Note: the PDK is modified. The flow below ran on IHP SG13G2 with a modified .lib file, in which the cells' delays, pin capacitances and power were randomly rescaled. The results are therefore not those of the original IHP SG13G2. The other PDK files (.lef, .gds, wire RC) are unchanged.

<file path="config.mk">
export PLATFORM = ihp-sg13g2
export DESIGN_NAME = tjmono2_fifo_merge_flat
export DESIGN_NICKNAME = d
export VERILOG_FILES = /design/src/rtl/tjmono2_fifo_merge_if.sv /design/src/rtl/tjmono2_fifo_merge.sv /design/src/flat_wrapper.sv
export SDC_FILE = /design/constraint.sdc
export NUM_CORES = 1
export LEC_CHECK = 0
export BUFFER_PORTS_ARGS = -buffer_cell sg13g2_buf_2
export CAP_MARGIN = 30
export CORE_MARGIN = 24
export CORE_UTILIZATION = 30
export DETAILED_ROUTE_END_ITERATION = 8
export GPL_ROUTABILITY_DRIVEN = 0
export LIB_FILES = /design/modified/sg13g2_stdcell_typ_1p20V_25C.lib
export PLACE_DENSITY = 0.64
export SETUP_SLACK_MARGIN = 0.3
export SLEW_MARGIN = 20
export SYNTH_ARGS = -nofsm -noshare
export SYNTH_HDL_FRONTEND = slang
export SYNTH_SLANG_ARGS = --single-unit
</file>
<file path="constraint.sdc">
create_clock -name i_clk -period 1.5 [get_ports i_clk]
set_input_delay 0.225 -clock i_clk [delete_from_list [all_inputs] [get_ports i_clk]]
set_output_delay 0.225 -clock i_clk [all_outputs]
set_load 0.01 [all_outputs]
</file>
<file path="src/rtl/tjmono2_fifo_merge_if.sv">
// Bundle of receiver-FIFO pop ports and the merged valid/ready output stream
// for tjmono2_fifo_merge; the slave modport is the merger, the master is its environment.
interface tjmono2_fifo_merge_if #(
  parameter int unsigned N_CH = 2
);
  logic [N_CH-1:0]    ch_enable;
  logic [N_CH-1:0]    fifo_empty;
  logic [32*N_CH-1:0] fifo_data;
  logic [N_CH-1:0]    fifo_read;
  logic [31:0]        out_data;
  logic [1:0]         out_ch;
  logic               out_valid;
  logic               out_ready;
  logic               busy;
  logic [31:0]        word_cnt;

  modport master (
    output ch_enable, fifo_empty, fifo_data, out_ready,
    input  fifo_read, out_data, out_ch, out_valid, busy, word_cnt
  );

  modport slave (
    input  ch_enable, fifo_empty, fifo_data, out_ready,
    output fifo_read, out_data, out_ch, out_valid, busy, word_cnt
  );
endinterface

</file>
<file path="src/rtl/tjmono2_fifo_merge.sv">
// Round-robin merger of up to four FWFT receiver FIFOs into one valid/ready stream,
// with per-channel masking and a per-grant burst limit.
module tjmono2_fifo_merge #(
  parameter int unsigned N_CH      = 2,
  parameter int unsigned MAX_BURST = 16
) (
  input logic                 i_clk,
  input logic                 i_rst_n,
  tjmono2_fifo_merge_if.slave bus
);
  typedef enum logic [0:0] {StArb, StXfer} state_e;

  localparam logic [7:0] MaxBurst = 8'(MAX_BURST);
  localparam logic [1:0] LastCh   = 2'(N_CH - 1);

  state_e      r_state, w_state_d;
  logic [1:0]  r_grant, w_grant_d;
  logic [7:0]  r_bcnt, w_bcnt_d;
  logic [31:0] r_out_data;
  logic [1:0]  r_out_ch;
  logic        r_out_valid;
  logic [31:0] r_word_cnt;

  logic [3:0]  w_en, w_empty;
  logic [31:0] w_data [4];
  logic        w_found;
  logic [1:0]  w_found_ch;
  logic        w_pop, w_accept;

  // Widen channel vectors to four entries so a 2-bit grant always indexes in range.
  always_comb begin
    w_en    = '0;
    w_empty = '1;
    for (int i = 0; i < 4; i++) w_data[i] = '0;
    for (int i = 0; i < int'(N_CH); i++) begin
      w_en[i]    = bus.ch_enable[i];
      w_empty[i] = bus.fifo_empty[i];
      w_data[i]  = bus.fifo_data[32*i +: 32];
    end
  end

  // Search grant+1, grant+2, ... ending with grant itself.
  always_comb begin
    logic [1:0] idx;
    w_found    = 1'b0;
    w_found_ch = r_grant;
    idx        = '0;
    for (int k = 1; k <= int'(N_CH); k++) begin
      idx = 2'((int'(r_grant) + k) % int'(N_CH));
      if (!w_found && w_en[idx] && !w_empty[idx]) begin
        w_found    = 1'b1;
        w_found_ch = idx;
      end
    end
  end

  assign w_pop = (r_state == StXfer) && w_en[r_grant] && !w_empty[r_grant] &&
                 (r_bcnt < MaxBurst) && (!r_out_valid || bus.out_ready);
  assign w_accept = r_out_valid && bus.out_ready;

  always_ff @(posedge i_clk or negedge i_rst_n) begin
    if (!i_rst_n) begin
      r_state <= StArb;
      r_grant <= LastCh;
      r_bcnt  <= '0;
    end else begin
      r_state <= w_state_d;
      r_grant <= w_grant_d;
      r_bcnt  <= w_bcnt_d;
    end
  end

  always_comb begin
    w_state_d = r_state;
    w_grant_d = r_grant;
    w_bcnt_d  = r_bcnt;
    unique case (r_state)
      StArb: begin
        if (w_found) begin
          w_state_d = StXfer;
          w_grant_d = w_found_ch;
          w_bcnt_d  = '0;
        end
      end
      StXfer: begin
        if (w_pop) w_bcnt_d = r_bcnt + 8'd1;
        // Back-pressure alone never ends a grant.
        if (!w_en[r_grant] || w_empty[r_grant] || (w_bcnt_d >= MaxBurst)) w_state_d = StArb;
      end
      default: w_state_d = StArb;
    endcase
  end

  always_comb begin
    bus.fifo_read = '0;
    for (int i = 0; i < int'(N_CH); i++) begin
      bus.fifo_read[i] = w_pop && (r_grant == 2'(i));
    end
  end

  always_ff @(posedge i_clk or negedge i_rst_n) begin
    if (!i_rst_n) begin
      r_out_data  <= '0;
      r_out_ch    <= '0;
      r_out_valid <= 1'b0;
      r_word_cnt  <= '0;
    end else begin
      if (w_pop) begin
        r_out_data  <= w_data[r_grant];
        r_out_ch    <= r_grant;
        r_out_valid <= 1'b1;
      end else if (w_accept) begin
        r_out_valid <= 1'b0;
      end
      if (w_accept) r_word_cnt <= r_word_cnt + 32'd1;
    end
  end

  assign bus.out_data  = r_out_data;
  assign bus.out_ch    = r_out_ch;
  assign bus.out_valid = r_out_valid;
  assign bus.busy      = (r_state == StXfer) || r_out_valid;
  assign bus.word_cnt  = r_word_cnt;
endmodule

</file>
<file path="src/flat_wrapper.sv">
// flat-port wrapper written by rule: the top's interface ports become plain ports
module tjmono2_fifo_merge_flat 
#(
  parameter int unsigned N_CH      = 2,
  parameter int unsigned MAX_BURST = 16
)
  (i_clk, i_rst_n, bus_ch_enable, bus_fifo_empty, bus_fifo_data, bus_out_ready, bus_fifo_read, bus_out_data, bus_out_ch, bus_out_valid, bus_busy, bus_word_cnt);
  tjmono2_fifo_merge_if #(.N_CH(N_CH)) bus_i ();
  input logic i_clk;
  input logic i_rst_n;
  input wire logic [$bits(bus_i.ch_enable)-1:0] bus_ch_enable;
  input wire logic [$bits(bus_i.fifo_empty)-1:0] bus_fifo_empty;
  input wire logic [$bits(bus_i.fifo_data)-1:0] bus_fifo_data;
  input wire logic [$bits(bus_i.out_ready)-1:0] bus_out_ready;
  output wire logic [$bits(bus_i.fifo_read)-1:0] bus_fifo_read;
  output wire logic [$bits(bus_i.out_data)-1:0] bus_out_data;
  output wire logic [$bits(bus_i.out_ch)-1:0] bus_out_ch;
  output wire logic [$bits(bus_i.out_valid)-1:0] bus_out_valid;
  output wire logic [$bits(bus_i.busy)-1:0] bus_busy;
  output wire logic [$bits(bus_i.word_cnt)-1:0] bus_word_cnt;
  assign bus_i.ch_enable = bus_ch_enable;
  assign bus_i.fifo_empty = bus_fifo_empty;
  assign bus_i.fifo_data = bus_fifo_data;
  assign bus_i.out_ready = bus_out_ready;
  assign bus_fifo_read = bus_i.fifo_read;
  assign bus_out_data = bus_i.out_data;
  assign bus_out_ch = bus_i.out_ch;
  assign bus_out_valid = bus_i.out_valid;
  assign bus_busy = bus_i.busy;
  assign bus_word_cnt = bus_i.word_cnt;
  tjmono2_fifo_merge #(.N_CH(N_CH), .MAX_BURST(MAX_BURST)) u_core (.i_clk(i_clk), .i_rst_n(i_rst_n), .bus(bus_i));
endmodule
</file>
<file path="ihp-sg13g2_excerpts/config.mk">
# Excerpt of ihp-sg13g2/config.mk
# The design's config.mk overrides what is set with ?=.
export DONT_USE_CELLS += \
sg13g2_lgcp_1 \
sg13g2_sighold \
sg13g2_slgcp_1 \
sg13g2_dfrbp_2
export IO_PLACER_V ?= Metal2
export IO_PLACER_H ?= Metal3
export CORE_MARGIN ?= 17.5
export PLACE_DENSITY ?= 0.65
export MIN_ROUTING_LAYER    ?= Metal2
export MAX_ROUTING_LAYER    ?= Metal5
</file>
<file path="ihp-sg13g2_excerpts/tech.lef">
# Excerpt of ihp-sg13g2/lef/sg13g2_tech.lef
LAYER Metal2
  TYPE ROUTING ;
  DIRECTION VERTICAL ;
  PITCH 0.48 ;
  WIDTH 0.20 ;
END Metal2
LAYER Metal3
  TYPE ROUTING ;
  DIRECTION HORIZONTAL ;
  PITCH 0.42 ;
  WIDTH 0.20 ;
END Metal3
LAYER Metal4
  TYPE ROUTING ;
  DIRECTION VERTICAL ;
  PITCH 0.48 ;
  WIDTH 0.20 ;
END Metal4
LAYER Metal5
  TYPE ROUTING ;
  DIRECTION HORIZONTAL ;
  PITCH 0.42 ;
  WIDTH 0.20 ;
END Metal5
# Excerpt of ihp-sg13g2/lef/sg13g2_stdcell.lef
SITE CoreSite
  CLASS CORE ;
  SIZE 0.48 BY 3.78 ;
END CoreSite
</file>
<file path="ihp-sg13g2_excerpts/setRC.tcl">
# Excerpt of ihp-sg13g2/setRC.tcl
# Resistance in kohm and capacitance in pF, per um of wire. Final timing uses extracted values instead.
set_layer_rc -layer Metal2 -resistance 2.53519E-03 -capacitance 1.69121E-04
set_layer_rc -layer Metal3 -resistance 1.54329E-03 -capacitance 1.82832E-04
set_layer_rc -layer Metal4 -resistance 6.31424E-04 -capacitance 1.66454E-04
set_layer_rc -layer Metal5 -resistance 6.84051E-04 -capacitance 8.57431E-05
set_wire_rc -signal -resistance 2.07259E-03 -capacitance 1.73072E-04
set_wire_rc -clock -resistance 2.48603E-03 -capacitance 1.44812E-04
</file>
<file path="ihp-sg13g2_excerpts/modified/cells.lib">
/* modified .lib: these are not the original PDK's values */
/* Excerpt of the modified library that the flow read. Cells: for some kinds of gate, the type with
   the most instances after synthesis of run 1. Some cells of the worst setup path after layout of
   run 1 are included. Some of that path's arcs have their delay table, with only the index points
   near the path's slews and loads. Of an arc's conditions, only those that set its delay on the
   path are kept. The other tables are samples, cut to their first index points. Other cells,
   attributes and tables are omitted. */
/* /design/modified/sg13g2_stdcell_typ_1p20V_25C.lib (modified) */
library (sg13g2_stdcell_typ_1p20V_25C) {
  delay_model : table_lookup;
  capacitive_load_unit (1,pf);
  leakage_power_unit : "1pW";
  time_unit : "1ns";
  voltage_unit : "1V";
  nom_voltage : 1.2;
  power_lut_template (POWER_7x7ds1) {
    variable_1 : input_transition_time;
    variable_2 : total_output_net_capacitance;
  }
  lu_table_template (TIMING_DELAY_7x7ds1) {
    variable_1 : input_net_transition;
    variable_2 : total_output_net_capacitance;
  }
  power_lut_template (passive_POWER_7x1ds1) {
    variable_1 : input_transition_time;
  }
  cell (sg13g2_a21oi_1) {
    area : 9.072;
    cell_leakage_power : 58.3833;
    pin (Y) {
      direction : "output";
      function : "!((A1*A2)+B1)";
      timing () {
        related_pin : "A1";
        timing_sense : negative_unate;
        timing_type : combinational;
        cell_rise (TIMING_DELAY_7x7ds1) {
          index_1 ("0.0186, 0.0966, 0.174");
          index_2 ("0.001, 0.0234");
          values ( \
            "0.0525394, 0.200147", \
            "0.0813655, 0.236501", \
            "0.097145, 0.267066" \
          );
        }
      }
    }
    pin (A1) {
      direction : "input";
      capacitance : 0.00268239;
      rise_capacitance : 0.00265747;
      fall_capacitance : 0.00270731;
    }
    pin (A2) {
      direction : "input";
      capacitance : 0.00271405;
      rise_capacitance : 0.00275528;
      fall_capacitance : 0.00267281;
    }
    pin (B1) {
      direction : "input";
      capacitance : 0.00256168;
      rise_capacitance : 0.00262443;
      fall_capacitance : 0.00249893;
    }
  }
  cell (sg13g2_and2_1) {
    area : 9.072;
    cell_leakage_power : 86.6943;
    pin (X) {
      direction : "output";
      function : "(A*B)";
      timing () {
        related_pin : "A";
        timing_sense : positive_unate;
        timing_type : combinational;
        cell_rise (TIMING_DELAY_7x7ds1) {
          index_1 ("0.0186, 0.0966");
          index_2 ("0.001, 0.0234, 0.039");
          values ( \
            "0.0583418, 0.118872, 0.157331", \
            "0.0866687, 0.148056, 0.186447" \
          );
        }
      }
    }
    pin (A) {
      direction : "input";
      capacitance : 0.00254256;
      rise_capacitance : 0.00254437;
      fall_capacitance : 0.00254074;
    }
    pin (B) {
      direction : "input";
      capacitance : 0.00253612;
      rise_capacitance : 0.0025895;
      fall_capacitance : 0.00248274;
    }
  }
  cell (sg13g2_buf_1) {
    area : 7.2576;
    cell_leakage_power : 44.1268;
    pin (X) {
      direction : "output";
      function : "A";
      timing () {
        related_pin : "A";
        timing_sense : positive_unate;
        timing_type : combinational;
        cell_fall (TIMING_DELAY_7x7ds1) {
          index_1 ("0.0186, 0.0966, 0.174");
          index_2 ("0.001, 0.0234, 0.039");
          values ( \
            "0.0558602, 0.114364, 0.15134", \
            "0.0906102, 0.150664, 0.18771", \
            "0.111746, 0.173272, 0.210433" \
          );
        }
      }
    }
    pin (A) {
      direction : "input";
      capacitance : 0.00224076;
      rise_capacitance : 0.0022698;
      fall_capacitance : 0.00221171;
    }
  }
  cell (sg13g2_buf_16) {
    area : 45.36;
    pin (X) {
      direction : "output";
      function : "A";
      timing () {
        related_pin : "A";
        timing_sense : positive_unate;
        timing_type : combinational;
        cell_rise (TIMING_DELAY_7x7ds1) {
          index_1 ("0.0186, 0.0966");
          index_2 ("0.001, 0.3744, 0.624");
          values ( \
            "0.0593278, 0.137739, 0.184443", \
            "0.0992266, 0.178903, 0.225509" \
          );
        }
      }
    }
    pin (A) {
      direction : "input";
      capacitance : 0.0168794;
      rise_capacitance : 0.0171624;
      fall_capacitance : 0.0165964;
    }
  }
  cell (sg13g2_buf_2) {
    area : 9.072;
    pin (X) {
      direction : "output";
      function : "A";
      timing () {
        related_pin : "A";
        timing_sense : positive_unate;
        timing_type : combinational;
        cell_fall (TIMING_DELAY_7x7ds1) {
          index_1 ("0.0186, 0.0966, 0.174");
          index_2 ("0.001, 0.0468, 0.078");
          values ( \
            "0.0647106, 0.129922, 0.167168", \
            "0.103168, 0.169758, 0.207094", \
            "0.128453, 0.197061, 0.23456" \
          );
        }
      }
    }
    pin (A) {
      direction : "input";
      capacitance : 0.00259307;
      rise_capacitance : 0.00263637;
      fall_capacitance : 0.00254976;
    }
  }
  cell (sg13g2_dfrbpq_1) {
    area : 48.9888;
    cell_leakage_power : 209.312;
    pin (Q) {
      direction : "output";
      function : "IQ";
    }
    pin (CLK) {
      direction : "input";
      capacitance : 0.00243732;
      rise_capacitance : 0.00261303;
      fall_capacitance : 0.00223232;
      internal_power () {
        rise_power (passive_POWER_7x1ds1) {
          index_1 ("0.0186, 0.0966, 0.174");
          values ( \
            "0.0122619, 0.0118332, 0.0118625" \
          );
        }
      }
    }
    pin (D) {
      direction : "input";
      capacitance : 0.00124927;
      rise_capacitance : 0.00124039;
      fall_capacitance : 0.00125815;
    }
    pin (RESET_B) {
      direction : "input";
      capacitance : 0.00447626;
      rise_capacitance : 0.004485;
      fall_capacitance : 0.00446897;
    }
    ff (IQ,IQN) {
      clear : "RESET_B'";
      clocked_on : "CLK";
      next_state : "D";
    }
  }
  cell (sg13g2_dfrbpq_2) {
    area : 50.8032;
    pin (Q) {
      direction : "output";
      function : "IQ";
      timing () {
        related_pin : "CLK";
        timing_sense : non_unate;
        timing_type : rising_edge;
        cell_fall (TIMING_DELAY_7x7ds1) {
          index_1 ("0.0186, 0.0966, 0.174");
          index_2 ("0.001, 0.0468");
          values ( \
            "0.201823, 0.277294", \
            "0.247291, 0.322676", \
            "0.277922, 0.353301" \
          );
        }
      }
    }
    pin (CLK) {
      direction : "input";
      capacitance : 0.00244557;
      rise_capacitance : 0.00262158;
      fall_capacitance : 0.00224022;
    }
    pin (D) {
      direction : "input";
      capacitance : 0.00125249;
      rise_capacitance : 0.00124373;
      fall_capacitance : 0.00126125;
    }
    pin (RESET_B) {
      direction : "input";
      capacitance : 0.00451503;
      rise_capacitance : 0.00452415;
      fall_capacitance : 0.00450744;
    }
    ff (IQ,IQN) {
      clear : "RESET_B'";
      clocked_on : "CLK";
      next_state : "D";
    }
  }
  cell (sg13g2_inv_1) {
    area : 5.4432;
    cell_leakage_power : 26.4613;
    pin (Y) {
      direction : "output";
      function : "!(A)";
      timing () {
        related_pin : "A";
        timing_sense : negative_unate;
        timing_type : combinational;
        cell_rise (TIMING_DELAY_7x7ds1) {
          index_1 ("0.0186, 0.0966, 0.174");
          index_2 ("0.001, 0.0234");
          values ( \
            "0.0246776, 0.101876", \
            "0.0478001, 0.152855", \
            "0.0593512, 0.193236" \
          );
        }
      }
    }
    pin (A) {
      direction : "input";
      capacitance : 0.00223661;
      rise_capacitance : 0.00227698;
      fall_capacitance : 0.00219625;
    }
  }
  cell (sg13g2_mux2_1) {
    area : 18.144;
    cell_leakage_power : 91.1454;
    pin (X) {
      direction : "output";
      function : "(!S*A0)+(S*A1)";
      internal_power () {
        related_pin : "S";
        rise_power (POWER_7x7ds1) {
          index_1 ("0.0186, 0.0966, 0.174");
          index_2 ("0.001, 0.0234");
          values ( \
            "0.008986, 0.0093628", \
            "0.00889558, 0.00925326", \
            "0.00886469, 0.00915228" \
          );
        }
      }
    }
    pin (A0) {
      direction : "input";
      capacitance : 0.00305861;
      rise_capacitance : 0.00310531;
      fall_capacitance : 0.00301189;
    }
    pin (A1) {
      direction : "input";
      capacitance : 0.00317307;
      rise_capacitance : 0.00321959;
      fall_capacitance : 0.00312655;
    }
    pin (S) {
      direction : "input";
      capacitance : 0.00555534;
      rise_capacitance : 0.00560625;
      fall_capacitance : 0.00550443;
    }
  }
  cell (sg13g2_mux2_2) {
    area : 19.9584;
    pin (X) {
      direction : "output";
      function : "(!S*A0)+(S*A1)";
      timing () {
        related_pin : "S";
        timing_sense : negative_unate;
        timing_type : combinational;
        when : "(A0 * !A1)";
        cell_fall (TIMING_DELAY_7x7ds1) {
          index_1 ("0.0186, 0.0966, 0.174");
          index_2 ("0.001, 0.0468");
          values ( \
            "0.19995, 0.298192", \
            "0.241646, 0.340204", \
            "0.26828, 0.366595" \
          );
        }
      }
    }
    pin (A0) {
      direction : "input";
      capacitance : 0.00304929;
      rise_capacitance : 0.00309271;
      fall_capacitance : 0.00300586;
    }
    pin (A1) {
      direction : "input";
      capacitance : 0.0031628;
      rise_capacitance : 0.00320637;
      fall_capacitance : 0.00311923;
    }
    pin (S) {
      direction : "input";
      capacitance : 0.0055464;
      rise_capacitance : 0.00559746;
      fall_capacitance : 0.00549533;
    }
  }
  cell (sg13g2_nand2b_2) {
    area : 14.5152;
    pin (Y) {
      direction : "output";
      function : "!(!A_N*B)";
      timing () {
        related_pin : "B";
        timing_sense : negative_unate;
        timing_type : combinational;
        cell_rise (TIMING_DELAY_7x7ds1) {
          index_1 ("0.0186, 0.0966");
          index_2 ("0.001, 0.0468");
          values ( \
            "0.02328, 0.099486", \
            "0.0444662, 0.148617" \
          );
        }
      }
    }
    pin (A_N) {
      direction : "input";
      capacitance : 0.00173775;
      rise_capacitance : 0.00176335;
      fall_capacitance : 0.00171215;
    }
    pin (B) {
      direction : "input";
      capacitance : 0.00443637;
      rise_capacitance : 0.00450962;
      fall_capacitance : 0.00436312;
    }
  }
  cell (sg13g2_nand4_1) {
    area : 10.8864;
    cell_leakage_power : 69.5946;
    pin (Y) {
      direction : "output";
      function : "!(A*B*C*D)";
    }
    pin (A) {
      direction : "input";
      capacitance : 0.00226811;
      rise_capacitance : 0.00229295;
      fall_capacitance : 0.00224327;
    }
    pin (B) {
      direction : "input";
      capacitance : 0.00237817;
      rise_capacitance : 0.00245451;
      fall_capacitance : 0.00230182;
    }
    pin (C) {
      direction : "input";
      capacitance : 0.00239297;
      rise_capacitance : 0.00247935;
      fall_capacitance : 0.00230658;
    }
    pin (D) {
      direction : "input";
      capacitance : 0.00236948;
      rise_capacitance : 0.0024658;
      fall_capacitance : 0.00227316;
    }
  }
  cell (sg13g2_nor2_1) {
    area : 7.2576;
    cell_leakage_power : 60.5342;
    pin (Y) {
      direction : "output";
      function : "!(A+B)";
    }
    pin (A) {
      direction : "input";
      capacitance : 0.00304068;
      rise_capacitance : 0.00301218;
      fall_capacitance : 0.00306918;
    }
    pin (B) {
      direction : "input";
      capacitance : 0.00291906;
      rise_capacitance : 0.00299277;
      fall_capacitance : 0.00284534;
    }
  }
  cell (sg13g2_nor2_2) {
    area : 10.8864;
    pin (Y) {
      direction : "output";
      function : "!(A+B)";
      timing () {
        related_pin : "A";
        timing_sense : negative_unate;
        timing_type : combinational;
        cell_rise (TIMING_DELAY_7x7ds1) {
          index_1 ("0.0186, 0.0966");
          index_2 ("0.0234, 0.039, 0.0648");
          values ( \
            "0.0892105, 0.12731, 0.190042", \
            "0.114994, 0.153763, 0.21685" \
          );
        }
      }
    }
    pin (A) {
      direction : "input";
      capacitance : 0.00580332;
      rise_capacitance : 0.0057576;
      fall_capacitance : 0.00584904;
    }
    pin (B) {
      direction : "input";
      capacitance : 0.00560432;
      rise_capacitance : 0.00575112;
      fall_capacitance : 0.00545751;
    }
  }
  cell (sg13g2_o21ai_1) {
    area : 9.072;
    cell_leakage_power : 60.7872;
    pin (Y) {
      direction : "output";
      function : "!((A1+A2)*B1)";
      timing () {
        related_pin : "A1";
        timing_sense : negative_unate;
        timing_type : combinational;
        cell_rise (TIMING_DELAY_7x7ds1) {
          index_1 ("0.0186, 0.0966, 0.174");
          index_2 ("0.001, 0.0234, 0.039");
          values ( \
            "0.0782046, 0.261644, 0.387251", \
            "0.111558, 0.299557, 0.425496", \
            "0.133244, 0.332005, 0.458405" \
          );
        }
      }
    }
    pin (A1) {
      direction : "input";
      capacitance : 0.00286582;
      rise_capacitance : 0.00294455;
      fall_capacitance : 0.00278708;
    }
    pin (A2) {
      direction : "input";
      capacitance : 0.00283951;
      rise_capacitance : 0.00299841;
      fall_capacitance : 0.00268061;
    }
    pin (B1) {
      direction : "input";
      capacitance : 0.00272819;
      rise_capacitance : 0.00280468;
      fall_capacitance : 0.00265169;
    }
  }
  cell (sg13g2_or2_1) {
    area : 9.072;
    cell_leakage_power : 80.4265;
    pin (X) {
      direction : "output";
      function : "(A+B)";
      timing () {
        related_pin : "A";
        timing_sense : positive_unate;
        timing_type : combinational;
        cell_rise (TIMING_DELAY_7x7ds1) {
          index_1 ("0.0186, 0.0966");
          index_2 ("0.001, 0.0234");
          values ( \
            "0.0462207, 0.10032", \
            "0.0766949, 0.131223" \
          );
        }
      }
    }
    pin (A) {
      direction : "input";
      capacitance : 0.00264156;
      rise_capacitance : 0.00263145;
      fall_capacitance : 0.00265166;
    }
    pin (B) {
      direction : "input";
      capacitance : 0.00245792;
      rise_capacitance : 0.00251339;
      fall_capacitance : 0.00240244;
    }
  }
  cell (sg13g2_tielo) {
    area : 7.2576;
    cell_leakage_power : 39.3366;
    pin (L_LO) {
      direction : "output";
      function : "0";
    }
  }
  cell (sg13g2_xnor2_1) {
    area : 14.5152;
    cell_leakage_power : 146.075;
    pin (Y) {
      direction : "output";
      function : "!(A^B)";
      timing () {
        related_pin : "A";
        timing_sense : non_unate;
        timing_type : combinational;
        cell_rise (TIMING_DELAY_7x7ds1) {
          index_1 ("0.0186, 0.0966");
          index_2 ("0.001, 0.0234");
          values ( \
            "0.0511323, 0.17523", \
            "0.0770215, 0.205468" \
          );
        }
      }
      internal_power () {
        related_pin : "B";
        rise_power (POWER_7x7ds1) {
          index_1 ("0.0186, 0.0966");
          index_2 ("0.001, 0.0234");
          values ( \
            "0.00501144, 0.00499061", \
            "0.00479901, 0.00489833" \
          );
        }
      }
    }
    pin (A) {
      direction : "input";
      capacitance : 0.0047223;
      rise_capacitance : 0.00475018;
      fall_capacitance : 0.00469442;
    }
    pin (B) {
      direction : "input";
      capacitance : 0.00427418;
      rise_capacitance : 0.00429207;
      fall_capacitance : 0.00425629;
    }
  }
}
</file>
The following results are with the modified .lib, not the original.
### Cells and area after synthesis of run 1, for the excerpt's cell types

Cells by type:

| cell | number | area of all instances (um^2) |
|---|---|---|
| dfrbpq_1 | 76 | 3723.1 |
| mux2_1 | 67 | 1215.6 |
| xnor2_1 | 28 | 406.4 |
| nand4_1 | 18 | 196.0 |
| nor2_1 | 10 | 72.6 |
| inv_1 | 10 | 54.4 |
| and2_1 | 4 | 36.3 |
| o21ai_1 | 4 | 36.3 |
| buf_1 | 4 | 29.0 |
| buf_16 | 3 | 136.1 |
| mux2_2 | 3 | 59.9 |
| or2_1 | 3 | 27.2 |
| nor2_2 | 2 | 21.8 |
| a21oi_1 | 2 | 18.1 |
| nand2b_2 | 1 | 14.5 |
| buf_2 | 1 | 9.1 |
| tielo | 1 | 7.3 |
| types not in the excerpt (14) | 59 | 640.5 |
| all cells | 296 | 6704.2 |

### Cell delays on the worst setup path of the routed design of run 1

Loads are pin plus wire capacitance. Wire resistance can move a delay away from a plain table lookup.

| start of the path | value |
|---|---|
| kind | register -> register |
| clock arrival at the launching flip-flop | 0.3116 ns |

Arcs:

| cell | timing arc | edges | input wire delay (ns) | slew at the input (ns) | load capacitance (pF) | arc delay (ns) |
|---|---|---|---|---|---|---|
| dfrbpq_2 | CLK->Q | rise->fall | 0.0000 | 0.0295 | 0.0148 | 0.2309 |
| nand2b_2 | B->Y | fall->rise | 0.0002 | 0.0432 | 0.0093 | 0.0454 |
| nand4_1 | D->Y | rise->fall | 0.0001 | 0.0423 | 0.0085 | 0.1734 |
| buf_1 | A->X | fall->fall | 0.0001 | 0.1460 | 0.0042 | 0.1127 |
| buf_2 | A->X | fall->fall | 0.0000 | 0.0290 | 0.0097 | 0.0822 |
| nor2_2 | A->Y | fall->rise | 0.0002 | 0.0294 | 0.0268 | 0.1008 |
| buf_8 | A->X | rise->rise | 0.0003 | 0.1078 | 0.0712 | 0.1315 |
| buf_16 | A->X | rise->rise | 0.0018 | 0.0530 | 0.0452 | 0.0862 |
| mux2_2 | S->X | rise->fall | 0.0003 | 0.0278 | 0.0018 | 0.2067 |

| end of the path | value |
|---|---|
| data arrival time | 1.4843 ns |
| required time | 1.6594 ns |
| path slack | 0.1750 ns |

The following results are with the modified .lib, not the original.
==> run summary, run 1 <==
At the worst endpoint, the required time is 1.66 ns. The share of final-layout standard cells stronger than drive strength 1 came out at 0.424. The worst setup path is captured at a register. For the relative slew slack, the log shows 0.883. The static leakage was 524 nW. Between clock sinks in the finished design, the worst skew comes to 0.0135 ns. In this run the worst hold path is classified as in2reg.

The most common cell in the synthesized netlist is sg13g2_dfrbpq_1. The run gives 0 as the number of antenna repair diodes. The post-route cell area is 9570 µm².

The violation count after the first detailed-routing iteration was 128. The type of origin of the critical path was a register. The core region is 21400 µm². The first TritonRoute pass finished after 4 iterations. The critical path goes through nand2b_2, nand4_1, buf_1, buf_2, nor2_2, buf_8, buf_16, mux2_2. The clock passes through at most 2 buffers. In this run the worst path has a maximum fanout of 8. The number of buffers and inverters on the critical path is 4. The worst hold path was traced through 3 stages.

The combined area of all synthesized cells came out at 6700 µm². The number of nets handed over by synthesis was 367. The final wirelength is 15600 µm, and the final count of pins violating max slew is 0. The initialized floorplan defines 38 standard-cell rows. The kind of cell with the highest combined delay along the critical path is buffers and inverters.

Across all layers, the routed design uses 2900 vias. The placed instances occupy a cell area of 8070 µm². At the pin with the least slew margin, the transition time is 0.293 ns.

The worst register-to-register path begins at u_core.bus.out_valid. The worst ir drop on vdd was 6.60 mV. The logs give 141 for the I/O pin count and 0 for the final number of setup-violating endpoints.

Sorting the synthesized cells by how often they occur yields sg13g2_dfrbpq_1 (76), sg13g2_mux2_1 (67), sg13g2_xnor2_1 (28). The run gives 0.555 as the part of the Yosys area used for sequential elements. The flow ran to the end, but the final reports show violations. The clock period could shrink to 1.32 ns.

The via density per instance is 5.46. In this run the clock root is driven by a sg13g2_buf_8. In this run the most critical hold path is launched from bus_out_ready.

The number of clock buffers added by TritonCTS is 17. Before CTS, the worst setup slack after placement is 0.0784 ns. Setup slack on the critical path of the routed design comes to 0.175 ns.

The number of buffers inserted by hold repair at cts was 0. After synthesis the netlist holds a flip-flop and latch count of 76. The tools report the largest net degree at the start of global routing as 17. The first global-routing pass estimated 23500 µm of wire.

Net total in the final layout: 589. The final reports fail on max-fanout violations. The tools report the number of nets with antenna violations after detailed routing as 0.

By area the synthesized netlist is led by sg13g2_dfrbpq_1 (56%), sg13g2_mux2_1 (18%), sg13g2_xnor2_1 (6.1%). Synthesis produced 296 cells. At the worst endpoint, the arrival time is 1.48 ns.

Counting buffers and inverters, the worst setup path is 8 cells deep. The max-fanout violation count was 1. For the worst flop-to-flop path, the logic depth is 8.

The dominant register cell in the synthesized netlist was sg13g2_dfrbpq_1. The later pin in the worst-skew pair is clocked with a latency of 0.32 ns. For the tapcell count, the log shows 0. Tracing the worst setup path back leads to its startpoint at u_core.bus.out_valid. The power per unit of standard cell area came out at 790 nW/µm². Summed over all nets, the half-perimeter wirelength after detailed placement is 12000 µm.

Clock input transition at the sequential cells of the worst setup and hold paths: 0.03 ns. The die is 197 µm wide. Summed over all instances, the cell type with the most area after synthesis is sg13g2_dfrbpq_1. Derived from the worst setup path, the maximum achievable clock frequency is 0.755 GHz. The fraction of the cycle the final worst path needs came out at 0.883.

The number of synthesis warnings was 1; the per-cell routed wire length was 29.4 µm. The top-area cell type share of the netlist area was 0.555. After global routing the overflow that remains totals 0.

The chip height was 197 µm. During placement, the flow inserted port buffers numbering 139. The tools report the number of unique standard cell types used by synthesis as 31. For the clock sink count, the log shows 76.

Setup repair after global routing could not meet its margin everywhere. The largest stage delay on the critical path was 0.23 ns. The die covers 39000 µm². The run gives 4 as the number of H-tree levels. The number of global-route vias before repair was 3336; the area growth from synthesis to layout was 42.8%. TritonCTS built the clock tree. Max-cap violations in this run came to 0. The critical path is of the reg2reg type.

After detailed routing, the number of remaining DRC violations is 0. The number of antenna violations at the first check in global routing is 0, and the total global routing track utilization is 0.0541. For this design, the slowest cell found on the critical path is sg13g2_dfrbpq_2. The overall power after layout was 7.56 mW; the setup TNS after final layout was 0 ns. For the count of final hold-check violations, the log shows 0. The starting density of the core is 0.313. A synthesized cell averages 22.6 µm².
-- report_power, final --
group	switching, mW	internal (mW)	total (mW)
logic	0.665	0.866	1.53
clock network	0.674	1.31	1.99
registers	0.204	3.84	4.05
-- final cells by class --
cell class	count	area, µm²
flip-flops and latches	76	3730
repair buffers	214	2140
inverters	10	56.2
clock buffers	32	865
fillers	1248	11900
multi-input cells	198	2770
tie cells	1	7.26
-- metal layers --
layer	wire length [µm]	part of all wire	track usage
Metal5	0	0	0
Metal4	128	0.0082	0
Metal3	8350	0.54	0.106
Metal2	7120	0.46	0.110
-- final timing paths --
path,slack [ns],to
min in group asynchronous,0.17,u_core.bus.out_data[18]
hold reg to reg,0.32,u_core.bus.word_cnt[31]
max in group asynchronous,0.85,u_core.bus.word_cnt[29]
setup reg to reg,0.18,u_core.bus.out_data[31]
hold / removal,0.13,u_core.bus.word_cnt[0]
setup / recovery,0.18,u_core.bus.out_data[31]
-- cells in the final DEF, fill, tap and decap left out --
master / n
sg13g2_nor2b_1: 4
sg13g2_nand2b_2: 1
sg13g2_and3_1: 2
sg13g2_or4_1: 2
sg13g2_nand2_2: 3
sg13g2_buf_4: 2
sg13g2_nor4_2: 3
sg13g2_dfrbpq_1: 70
sg13g2_nand3b_1: 2
sg13g2_and2_1: 4
sg13g2_nor4_1: 2
sg13g2_xor2_1: 4
sg13g2_dfrbpq_2: 6
sg13g2_mux2_2: 3
sg13g2_buf_2: 165
sg13g2_or2_1: 3
sg13g2_nor2_1: 7
sg13g2_nand2_1: 4
sg13g2_nor3_1: 2
sg13g2_buf_1: 49
sg13g2_o21ai_1: 4
sg13g2_inv_2: 1
sg13g2_xnor2_1: 28
sg13g2_buf_16: 19
sg13g2_inv_1: 9
sg13g2_nand4_1: 18
sg13g2_nand3_1: 17
sg13g2_a21oi_1: 2
sg13g2_tielo: 1
sg13g2_nor3_2: 6
sg13g2_mux2_1: 67
sg13g2_and4_1: 3
sg13g2_nand2b_1: 2
sg13g2_buf_8: 11
sg13g2_nor2_2: 5
-- logic make-up (layout without fill, tap and decap cells) --
kind of cell	after synthesis	in the layout	share of synthesized area
other	1	1	0.00108
multiplexers	70	70	0.190
AO/OA/AOI/OAI	6	6	0.00812
buffers and inverters	21	256	0.0433
AND/OR/NAND/NOR	90	90	0.133
XOR/XNOR	32	32	0.0693
flip-flops	76	76	0.555
-- stage by stage --
step / instances / utilization / hold slack, ns
final: 531 / 0.446 / 0.128
after global routing: 531 / 0.446 / 0.127
after CTS: 522 / 0.437 / 0.117
after detailed placement: 463 / 0.376 / 0.305
after global placement: 463 / 0.376 / 0.305
after floorplan: 296 / - / 0.288
-- registers in the layout, summed over array words and instances (netlist names) --
signal and flops:
u_core.bus.out_ch 1, u_core.bus.word_cnt 32, u_core.r_bcnt 8, u_core.bus.out_data 32, u_core.r_state 1, u_core.bus.out_valid 1
u_core.r_grant 1
-- tightest hold or removal path, stage by stage --
cell and delay (ns):
sg13g2_buf_2 0.08, sg13g2_nand2_1 0.05, sg13g2_xnor2_1 0.05
-- repair_timing --
action / in CTS / in global routing
setup buffers: 27 / 9
resized for setup: 36 / 25
setup endpoints to repair: 57 / 65
pin swaps: 14 / 11
No activity file was read; power rests on OpenSTA's default activity.
==> run 2: changes to the inputs <==
==> constraint.sdc (replaced) <==
create_clock -name i_clk -period 1.5 [get_ports i_clk]
set_input_delay 0.15 -clock i_clk [delete_from_list [all_inputs] [get_ports i_clk]]
set_output_delay 0.15 -clock i_clk [all_outputs]
set_load 0.01 [all_outputs]
The following results are with the modified .lib, not the original.
==> run summary, run 2 (same netlist as run 1, synthesis figures left out) <==
The logs give 3220 (-3.5%) for the number of global-route vias before repair and 0 (unchanged) for the number of antenna repair diodes. For the worst-case clock skew, the log shows 0.00479 ns (-0.00870 ns). The startpoint of the tightest hold check path was bus_out_ready. Number of violations of the max-capacitance limit: 0 (unchanged). The worst hold slack is 0.0643 ns (-0.0642 ns). The tools report the final count of pins violating max slew as 0 (unchanged). The worst-case reg-to-reg path depth is 7 (-1), and the largest stage delay on the critical path is 0.22 ns (about the same). The logs give 0 (unchanged) for the count of final hold-check violations and 7.49 mW (-1.0%) for the overall power after layout. The net total in the final layout was 578 (-1.9%). The tools report the clock root buffer master as sg13g2_buf_8. The total clock buffers created by CTS was 17 (unchanged).

The worst hold path belongs to the class in2reg. The tools report the violation count after the first detailed-routing iteration as 98 (-23%). The final wirelength is 15400 µm (-1.4%). The run finished, with violations left. Setup repair after global routing could not meet its margin everywhere.

The setup TNS after final layout is 0 ns (unchanged), and the number of detailed-route iterations in the first pass is 4 (unchanged). The largest individual stage delay along the critical path comes from the cell sg13g2_dfrbpq_2. The endpoint identified for the worst register-to-register timing path is u_core.r_bcnt[2]. The fraction of the cycle the final worst path needs came out at 0.836 (-0.0475).

The core outline area came out at 21400 µm² (unchanged). The library cells used most frequently in the layout, excluding fill and tap cells, are sg13g2_buf_2 (157), sg13g2_mux2_1 (66), sg13g2_dfrbpq_1 (65). The starting density of the core was 0.313 (unchanged). The tools report the kind of end point of the critical path as an output port. For the aggregate global routing overflow, the log shows 0 (unchanged). The relative slew slack was 0.905 (+0.0214); the static leakage was 533 nW (+1.9%). The clock input transition at the sequential cells of the worst setup and hold paths came out at 0.03 ns (about the same).

The post-layout minimum cycle time was 1.25 ns (-0.0712 ns); the required time reported for the critical path endpoint was 1.35 ns (-0.31 ns). The peak fanout along the critical path came out at 3 (-5). Share of final-layout standard cells stronger than drive strength 1: 0.415 (-0.00834). The tools report the clock insertion delay at the later pin of the skew report as 0.31 ns (about the same). The via density per instance came out at 5.52 (+1.1%). TritonCTS built the clock tree.

The maximum clock rate was 0.798 GHz (+5.7%). The tools report the half-perimeter wire length after placement as 12300 µm (+1.9%). The critical path goes through nor2_2, nand4_1, buf_2, nor3_2, buf_2. The logs give 39000 µm² (unchanged) for the total die area and 0.435 (-0.0114) for the share of the core filled with cells in the final layout. The power per unit of standard cell area works out to 803 nW/µm² (+1.6%).

The tools report the number of buffers inserted by hold repair at cts as 0 (unchanged). Most prevalent standard cell on the critical path: sg13g2_buf_2. The logs give 1 (unchanged) for the max-fanout violation count and 76 (unchanged) for the clock sink count. The number of buffers on the longest clock path came out at 2 (unchanged).

The count of input and output buffers is 139 (unchanged). The number of remaining DRC errors is 0 (unchanged). The transition time at the pin with the least slew margin is 0.239 ns (-0.0536 ns). The worst setup path category was reg2out. Tracing the worst setup path back leads to its startpoint at u_core.r_bcnt[7]. The arrival time at the worst endpoint came out at 1.10 ns (-0.38 ns). The worst register-to-register path begins at u_core.r_bcnt[7]. The Metal4 wire length was 60 µm (-53%). The library cell used most frequently in the layout, excluding fill and tap cells, is sg13g2_buf_2.

The logs give 38 (unchanged) for the site row count and 0 (unchanged) for the tapcell count. For the I/O pin count, the log shows 141 (unchanged). The chip height was 197 µm (unchanged). The area growth from synthesis to layout is 39.1%.

For the number of antenna violations at the first check in global routing, the log shows 0 (unchanged). Largest net degree at the start of global routing: 17 (unchanged). Type of origin of the critical path: a register.

The wire length of the first global-routing pass came out at 22800 µm (-2.9%). The capturing instance or port of the critical path was bus_fifo_read[0]. The final number of setup-violating endpoints was 0 (unchanged). The worst reg-to-reg setup slack is 0.26 ns (+0.08 ns), and the number of H-tree levels is 4 (unchanged).

The total global routing track utilization is 0.0531 (-0.00105). The checks that failed: max-fanout violations. The worst ir drop on vdd was 4.94 mV (-25%); the number of nets with antenna violations after detailed routing was 0 (unchanged).

The tools report the routed length on Metal3 as 8000 µm (-4.2%). The overall die width was 197 µm (unchanged). The number of vias in the routed layout is 2871 (-1.0%), and the post-route Metal2 wirelength is 7320 µm (+2.8%). The per-cell routed wire length is 29.6 µm (+0.67%).
-- run 2: final cells by class --
| cell class | count | area, µm² |
|---|---|---|
| flip-flops and latches | 76 | 3740 |
| tie cells | 1 | 7.26 |
| inverters | 10 | 56.2 |
| repair buffers | 203 | 1860 |
| clock buffers | 32 | 865 |
| multi-input cells | 198 | 2790 |
| fillers | 1245 | 12100 |
-- run 2: routing by layer --
metal,track usage,part of all wire,vias up
Metal3,0.0992,0.52,14
Metal2,0.114,0.48,1312
Metal5,0,0,-
Metal1,-,-,1545
Metal4,0,0.0039,0
-- run 2: timing repair --
item | 4_1_cts | 5_1_grt
endpoints found under the setup margin | 60 | 61
pin swaps | 10 | 15
gates cloned | 0 | 0
resized for setup | 26 | 23
setup buffers | 17 | 10
-- run 2: worst max-delay path: cells and delay by family, from the launching register on --
family,cells,cell delay [ns]
flip-flops,1,0.22
AND/OR/NAND/NOR,3,0.31
buffers and inverters,2,0.26
-- run 2: worst min-delay path by stage --
stage / to / slack, ns / depth (start not counted)
2_1_floorplan: u_core.bus.out_ch[0] / 0.27 / 0
3_3_place_gp: u_core.r_bcnt[7] / 0.30 / 1
3_5_place_dp: u_core.r_bcnt[7] / 0.30 / 1
4_1_cts: u_core.bus.word_cnt[0] / 0.05 / 3
5_1_grt: u_core.bus.word_cnt[0] / 0.08 / 3
6_report: u_core.bus.word_cnt[0] / 0.06 / 3
-- run 2: where the power goes --
part	internal, mW	switching (mW)
Clock	1.31	0.675
Combinational	0.804	0.647
Sequential	3.84	0.204
-- run 2: through the flow --
stage          cell area, µm²  setup WS (ns)  cells
5_1_grt                  9330          0.134    520
6_report                 9330          0.246    520
2_1_floorplan            6710          0.328    296
3_5_place_dp             8030         0.0866    461
4_1_cts                  9140          0.248    510
3_3_place_gp             8030         0.0781    461
==> run 3: changes to the inputs <==
ABC_AREA = 1   (was not set)
PLACE_DENSITY = 0.65   (was 0.64)
clock period = 1.3 ns   (was 1.5 ns; I/O delays follow)
The following results are with the modified .lib, not the original.
==> run summary, run 3 <==
The clock share of power came out at 0.249 (-0.017). Share of final-layout standard cells stronger than drive strength 1: 0.503 (+0.0876). Switching share of power: 0.229 (+0.0253). Sorting the synthesized cells by area gives the leading types as sg13g2_dfrbpq_1 (60%), sg13g2_nand2_1 (9.8%), sg13g2_nand3_1 (4.8%). For the routed length on Metal3, the log shows 7420 µm (-7.3%). The checks that failed: max-fanout violations, negative setup slack.

The final non-filler cell total was 676 (+30%); the simple-gate area share of the yosys netlist was 0.251 (+0.118). The post-layout minimum cycle time is 1.42 ns, and the worst setup slack before clock tree synthesis is -0.0895 ns (-0.176 ns). The run gives 0.310 (-0.00280) as the starting density of the core. The clock root buffer master was sg13g2_buf_8. Static leakage: 431 nW (-19%). Most frequent standard cell in the layout excluding fill and tap cells: sg13g2_buf_2. The power share of the combinational group was 0.242 (+0.048).

The dominant register cell in the synthesized netlist is sg13g2_dfrbpq_1. The post-synthesis cell type with the largest combined area was sg13g2_dfrbpq_1. The fraction of the cycle the final worst path needs was 1.09.

The run gives 0 (unchanged) as the number of antenna repair diodes. The fraction of power consumed by sequential logic is 0.509 (-0.032), and the I/O pin count is 141 (unchanged). The post-synthesis net count is 442 (+20%). The top cell types in the final layout, fill and taps aside, are sg13g2_buf_2 (163), sg13g2_buf_1 (93), sg13g2_dfrbpq_1 (62).

The post-route Metal2 wirelength is 9950 µm (+36%). The register bit total from synthesis was 76 (unchanged). The largest stage delay on the critical path was 0.22 ns (about the same); the max-fanout violation count was 1 (unchanged). For the number of detailed-route iterations in the first pass, the log shows 4 (unchanged). For the number of remaining DRC errors, the log shows 0 (unchanged).

The tools report the arrival time at the worst endpoint as 1.58 ns (+0.48 ns). Kind of end point of the critical path: a register. For the Metal4 wire length, the log shows 334 µm (+460%). The half-perimeter wire length after placement came out at 12500 µm (+2.2%).

The critical path goes through nand2_2, nor2b_2, nand2_2, nor4_2, buf_1, buf_2, nor2b_2, nand2_2, nor2_2, nand3_1, nor2_2, xnor2_1. The logs give 76 (unchanged) for the clock sink count and 17700 µm (+15%) for the final wirelength. For this design, the slowest cell found on the critical path is sg13g2_dfrbpq_2. TritonCTS built the clock tree. The cell total after placement was 573 (+24%).

The relative slew slack was 0.910 (+0.00573). The required time reported for the critical path endpoint was 1.45 ns (+0.10 ns); the number of global-route vias before repair was 3634 (+13%). The top-area cell type share of the netlist area is 0.599 (+0.0433). The tools report the share of the core filled with cells in the final layout as 0.531 (+0.0957). The aggregate global routing overflow is 0 (unchanged), and the worst-case clock skew is 0.0128 ns (+0.00800 ns). Number of nets with antenna violations after detailed routing: 0 (unchanged).

The clock input transition at the sequential cells of the worst setup and hold paths works out to 0.03 ns (about the same). The violation count after the first detailed-routing iteration was 121 (+23%); the tapcell count was 0 (unchanged). The logs give 9.16 mV (+85%) for the worst ir drop on vdd and 2 (unchanged) for the number of buffers on the longest clock path.

The run gives 735 (+27%) as the net total in the final layout. The chip height works out to 192 µm (-2.8%). The worst setup path is of the reg2reg kind. Xor/xnor share of the synthesized area: 0.0443 (-0.0249). Setup repair after global routing could not meet its margin everywhere.

The cell count after synthesis came out at 371 (+25%). Final count of pins violating max slew: 0 (unchanged). The post-synthesis compound-gate area fraction is 0.0516 (+0.0435).

The number of antenna violations at the first check in global routing came out at 0 (unchanged). In the synthesized netlist, the cells that appear most often are sg13g2_nand2_1 (84), sg13g2_dfrbpq_1 (76), sg13g2_inv_1 (37). STA classifies the critical path startpoint as a register. For the number of fillers in the final layout, the log shows 1114 (-11%). The tools report the total global routing track utilization as 0.0595 (+0.00647).

The run gives 0.31 ns (about the same) as the clock insertion delay at the later pin of the skew report. In this run the most critical hold path is launched from bus_fifo_data[33]. The number of H-tree levels is 4 (unchanged).

The setup TNS after final layout was -1.65 ns (-1.65 ns); the count of input and output buffers was 139 (unchanged). The synthesized area divided by synthesized cell count works out to 16.8 µm² (-26%). The most prevalent standard cell on the critical path is sg13g2_nand2_2.

For the part of the Yosys area used for sequential elements, the log shows 0.599 (+0.0433). The peak fanout along the critical path came out at 3 (unchanged). The post-layout worst setup margin is -0.123 ns (-0.369 ns). The main combinational cell family by area after synthesis is simple AND/OR/NAND/NOR gates. The combined area of all synthesized cells was 6220 µm² (-7.2%). The logs give 25 (-19%) for the number of unique standard cell types used by synthesis and 0 (unchanged) for the number of violations of the max-capacitance limit.

The final number of setup-violating endpoints was 34 (+34); the count of final hold-check violations was 0 (unchanged). The site row count is 37 (-2.6%). The internal power is 7.11 mW (+19%), and the overall power after layout is 9.23 mW (+23%). Worst hold slack: 0.0209 ns (-0.0434 ns). The flow ran to the end, but the final reports show violations. The via density per instance was 5.14 (-6.9%).

The total die area is 36900 µm² (-5.5%), and the transition time at the pin with the least slew margin is 0.225 ns (-0.0144 ns). The tools report the origin of the critical flop-to-flop path as u_core.bus.word_cnt[6]. The most repeated cell in the gate-level netlist after synthesis was sg13g2_nand2_1. The instance area after placement was 8190 µm² (+2.0%). For the number of vias in the routed layout, the log shows 3474 (+21%).

Based on the critical path, the design can be clocked at up to 0.703 GHz. The post-route cell area came out at 10700 µm² (+14%). The wire length of the first global-routing pass came out at 24400 µm (+6.8%). The switching power of the nets was 2.11 mW (+39%).

The per-cell routed wire length came out at 26.2 µm (-12%). Number of synthesis warnings: 1 (unchanged). The launching element of the worst setup path was u_core.bus.word_cnt[6]. The tools report the core outline area as 20100 µm² (-6.4%).

The overall die width is 192 µm (-2.8%), and the total clock buffers created by CTS is 17 (unchanged). In this run the worst hold path is classified as in2reg. Compared with the post-synthesis result, the final layout area differs by 71.2%.

The multiplexer area fraction after synthesis was 0 (-0.190). The power per unit of standard cell area was 866 nW/µm² (+7.9%); the largest net degree at the start of global routing was 17 (unchanged).
[run 3: cell types whose count changed after synthesis, moves of 12 or more]
cell            delta
sg13g2_nand2_1    +77
sg13g2_mux2_1     -67
sg13g2_inv_1      +27
sg13g2_nor2_1     +23
sg13g2_nand3_1    +16
sg13g2_nand4_1    -15
sg13g2_xnor2_1    -12
[run 3: repair_timing]
action / in CTS / in global routing
hold endpoints to repair: 1 / 10
setup buffers: 35 / 25
setup endpoints to repair: 64 / 72
hold buffers: 1 / 11
pin swaps: 15 / 44
resized for setup: 57 / 92
[run 3: cell families after synthesis]
| logic type | count (synthesis) |
|---|---|
| other | 1 |
| and+or+nand+nor | 189 |
| DFF | 76 |
| xor gates and xnor gates | 19 |
| buffers and inverters | 53 |
| AOI/OAI and AO/OA | 33 |
[run 3: power by group through the flow]
stage	Combinational, mW	Clock [mW]	Sequential (mW)
2_1_floorplan	0.699	0	4.83
3_3_place_gp	1.63	0	4.72
3_5_place_dp	1.66	0	4.73
4_1_cts	1.92	2.34	4.70
5_1_grt	2.45	2.46	4.74
6_report	2.23	2.30	4.70
[run 3: worst max-delay path: cells and delay by family, from the launching register on]
kind | cells | cell delay (ns)
xor gates and xnor gates | 1 | 0.09
buffers and inverters | 2 | 0.19
DFF | 1 | 0.22
and+or+nand+nor | 9 | 0.75
[run 3: metal layers]
| layer | share of wire | up-vias | GRT usage |
|---|---|---|---|
| Metal1 | - | 1853 | - |
| Metal2 | 0.56 | 1561 | 0.145 |
| Metal3 | 0.42 | 60 | 0.0981 |
| Metal4 | 0.019 | 0 | 0 |
| Metal5 | 0 | - | 0 |
[run 3: worst paths after layout]
kind | to | slack (ns) | cells after the start
setup / recovery | u_core.bus.word_cnt[22] | -0.12 | 12
hold / removal | u_core.bus.out_data[1] | 0.02 | 3
setup reg to reg | u_core.bus.word_cnt[22] | -0.12 | 12
hold reg to reg | u_core.bus.word_cnt[31] | 0.32 | 1
max in group asynchronous | u_core.bus.word_cnt[9] | 0.60 | 4
min in group asynchronous | u_core.r_grant[0] | 0.10 | 1
[run 3: cell type report]
cell class,instances,area (µm²),area share
flip-flops and latches,76,3750,0.352
repair buffers,283,3200,0.300
multi-input cells,241,2490,0.234
clock buffers,31,858,0.0806
inverters,44,343,0.0322
tie cells,1,7.26,0.000681
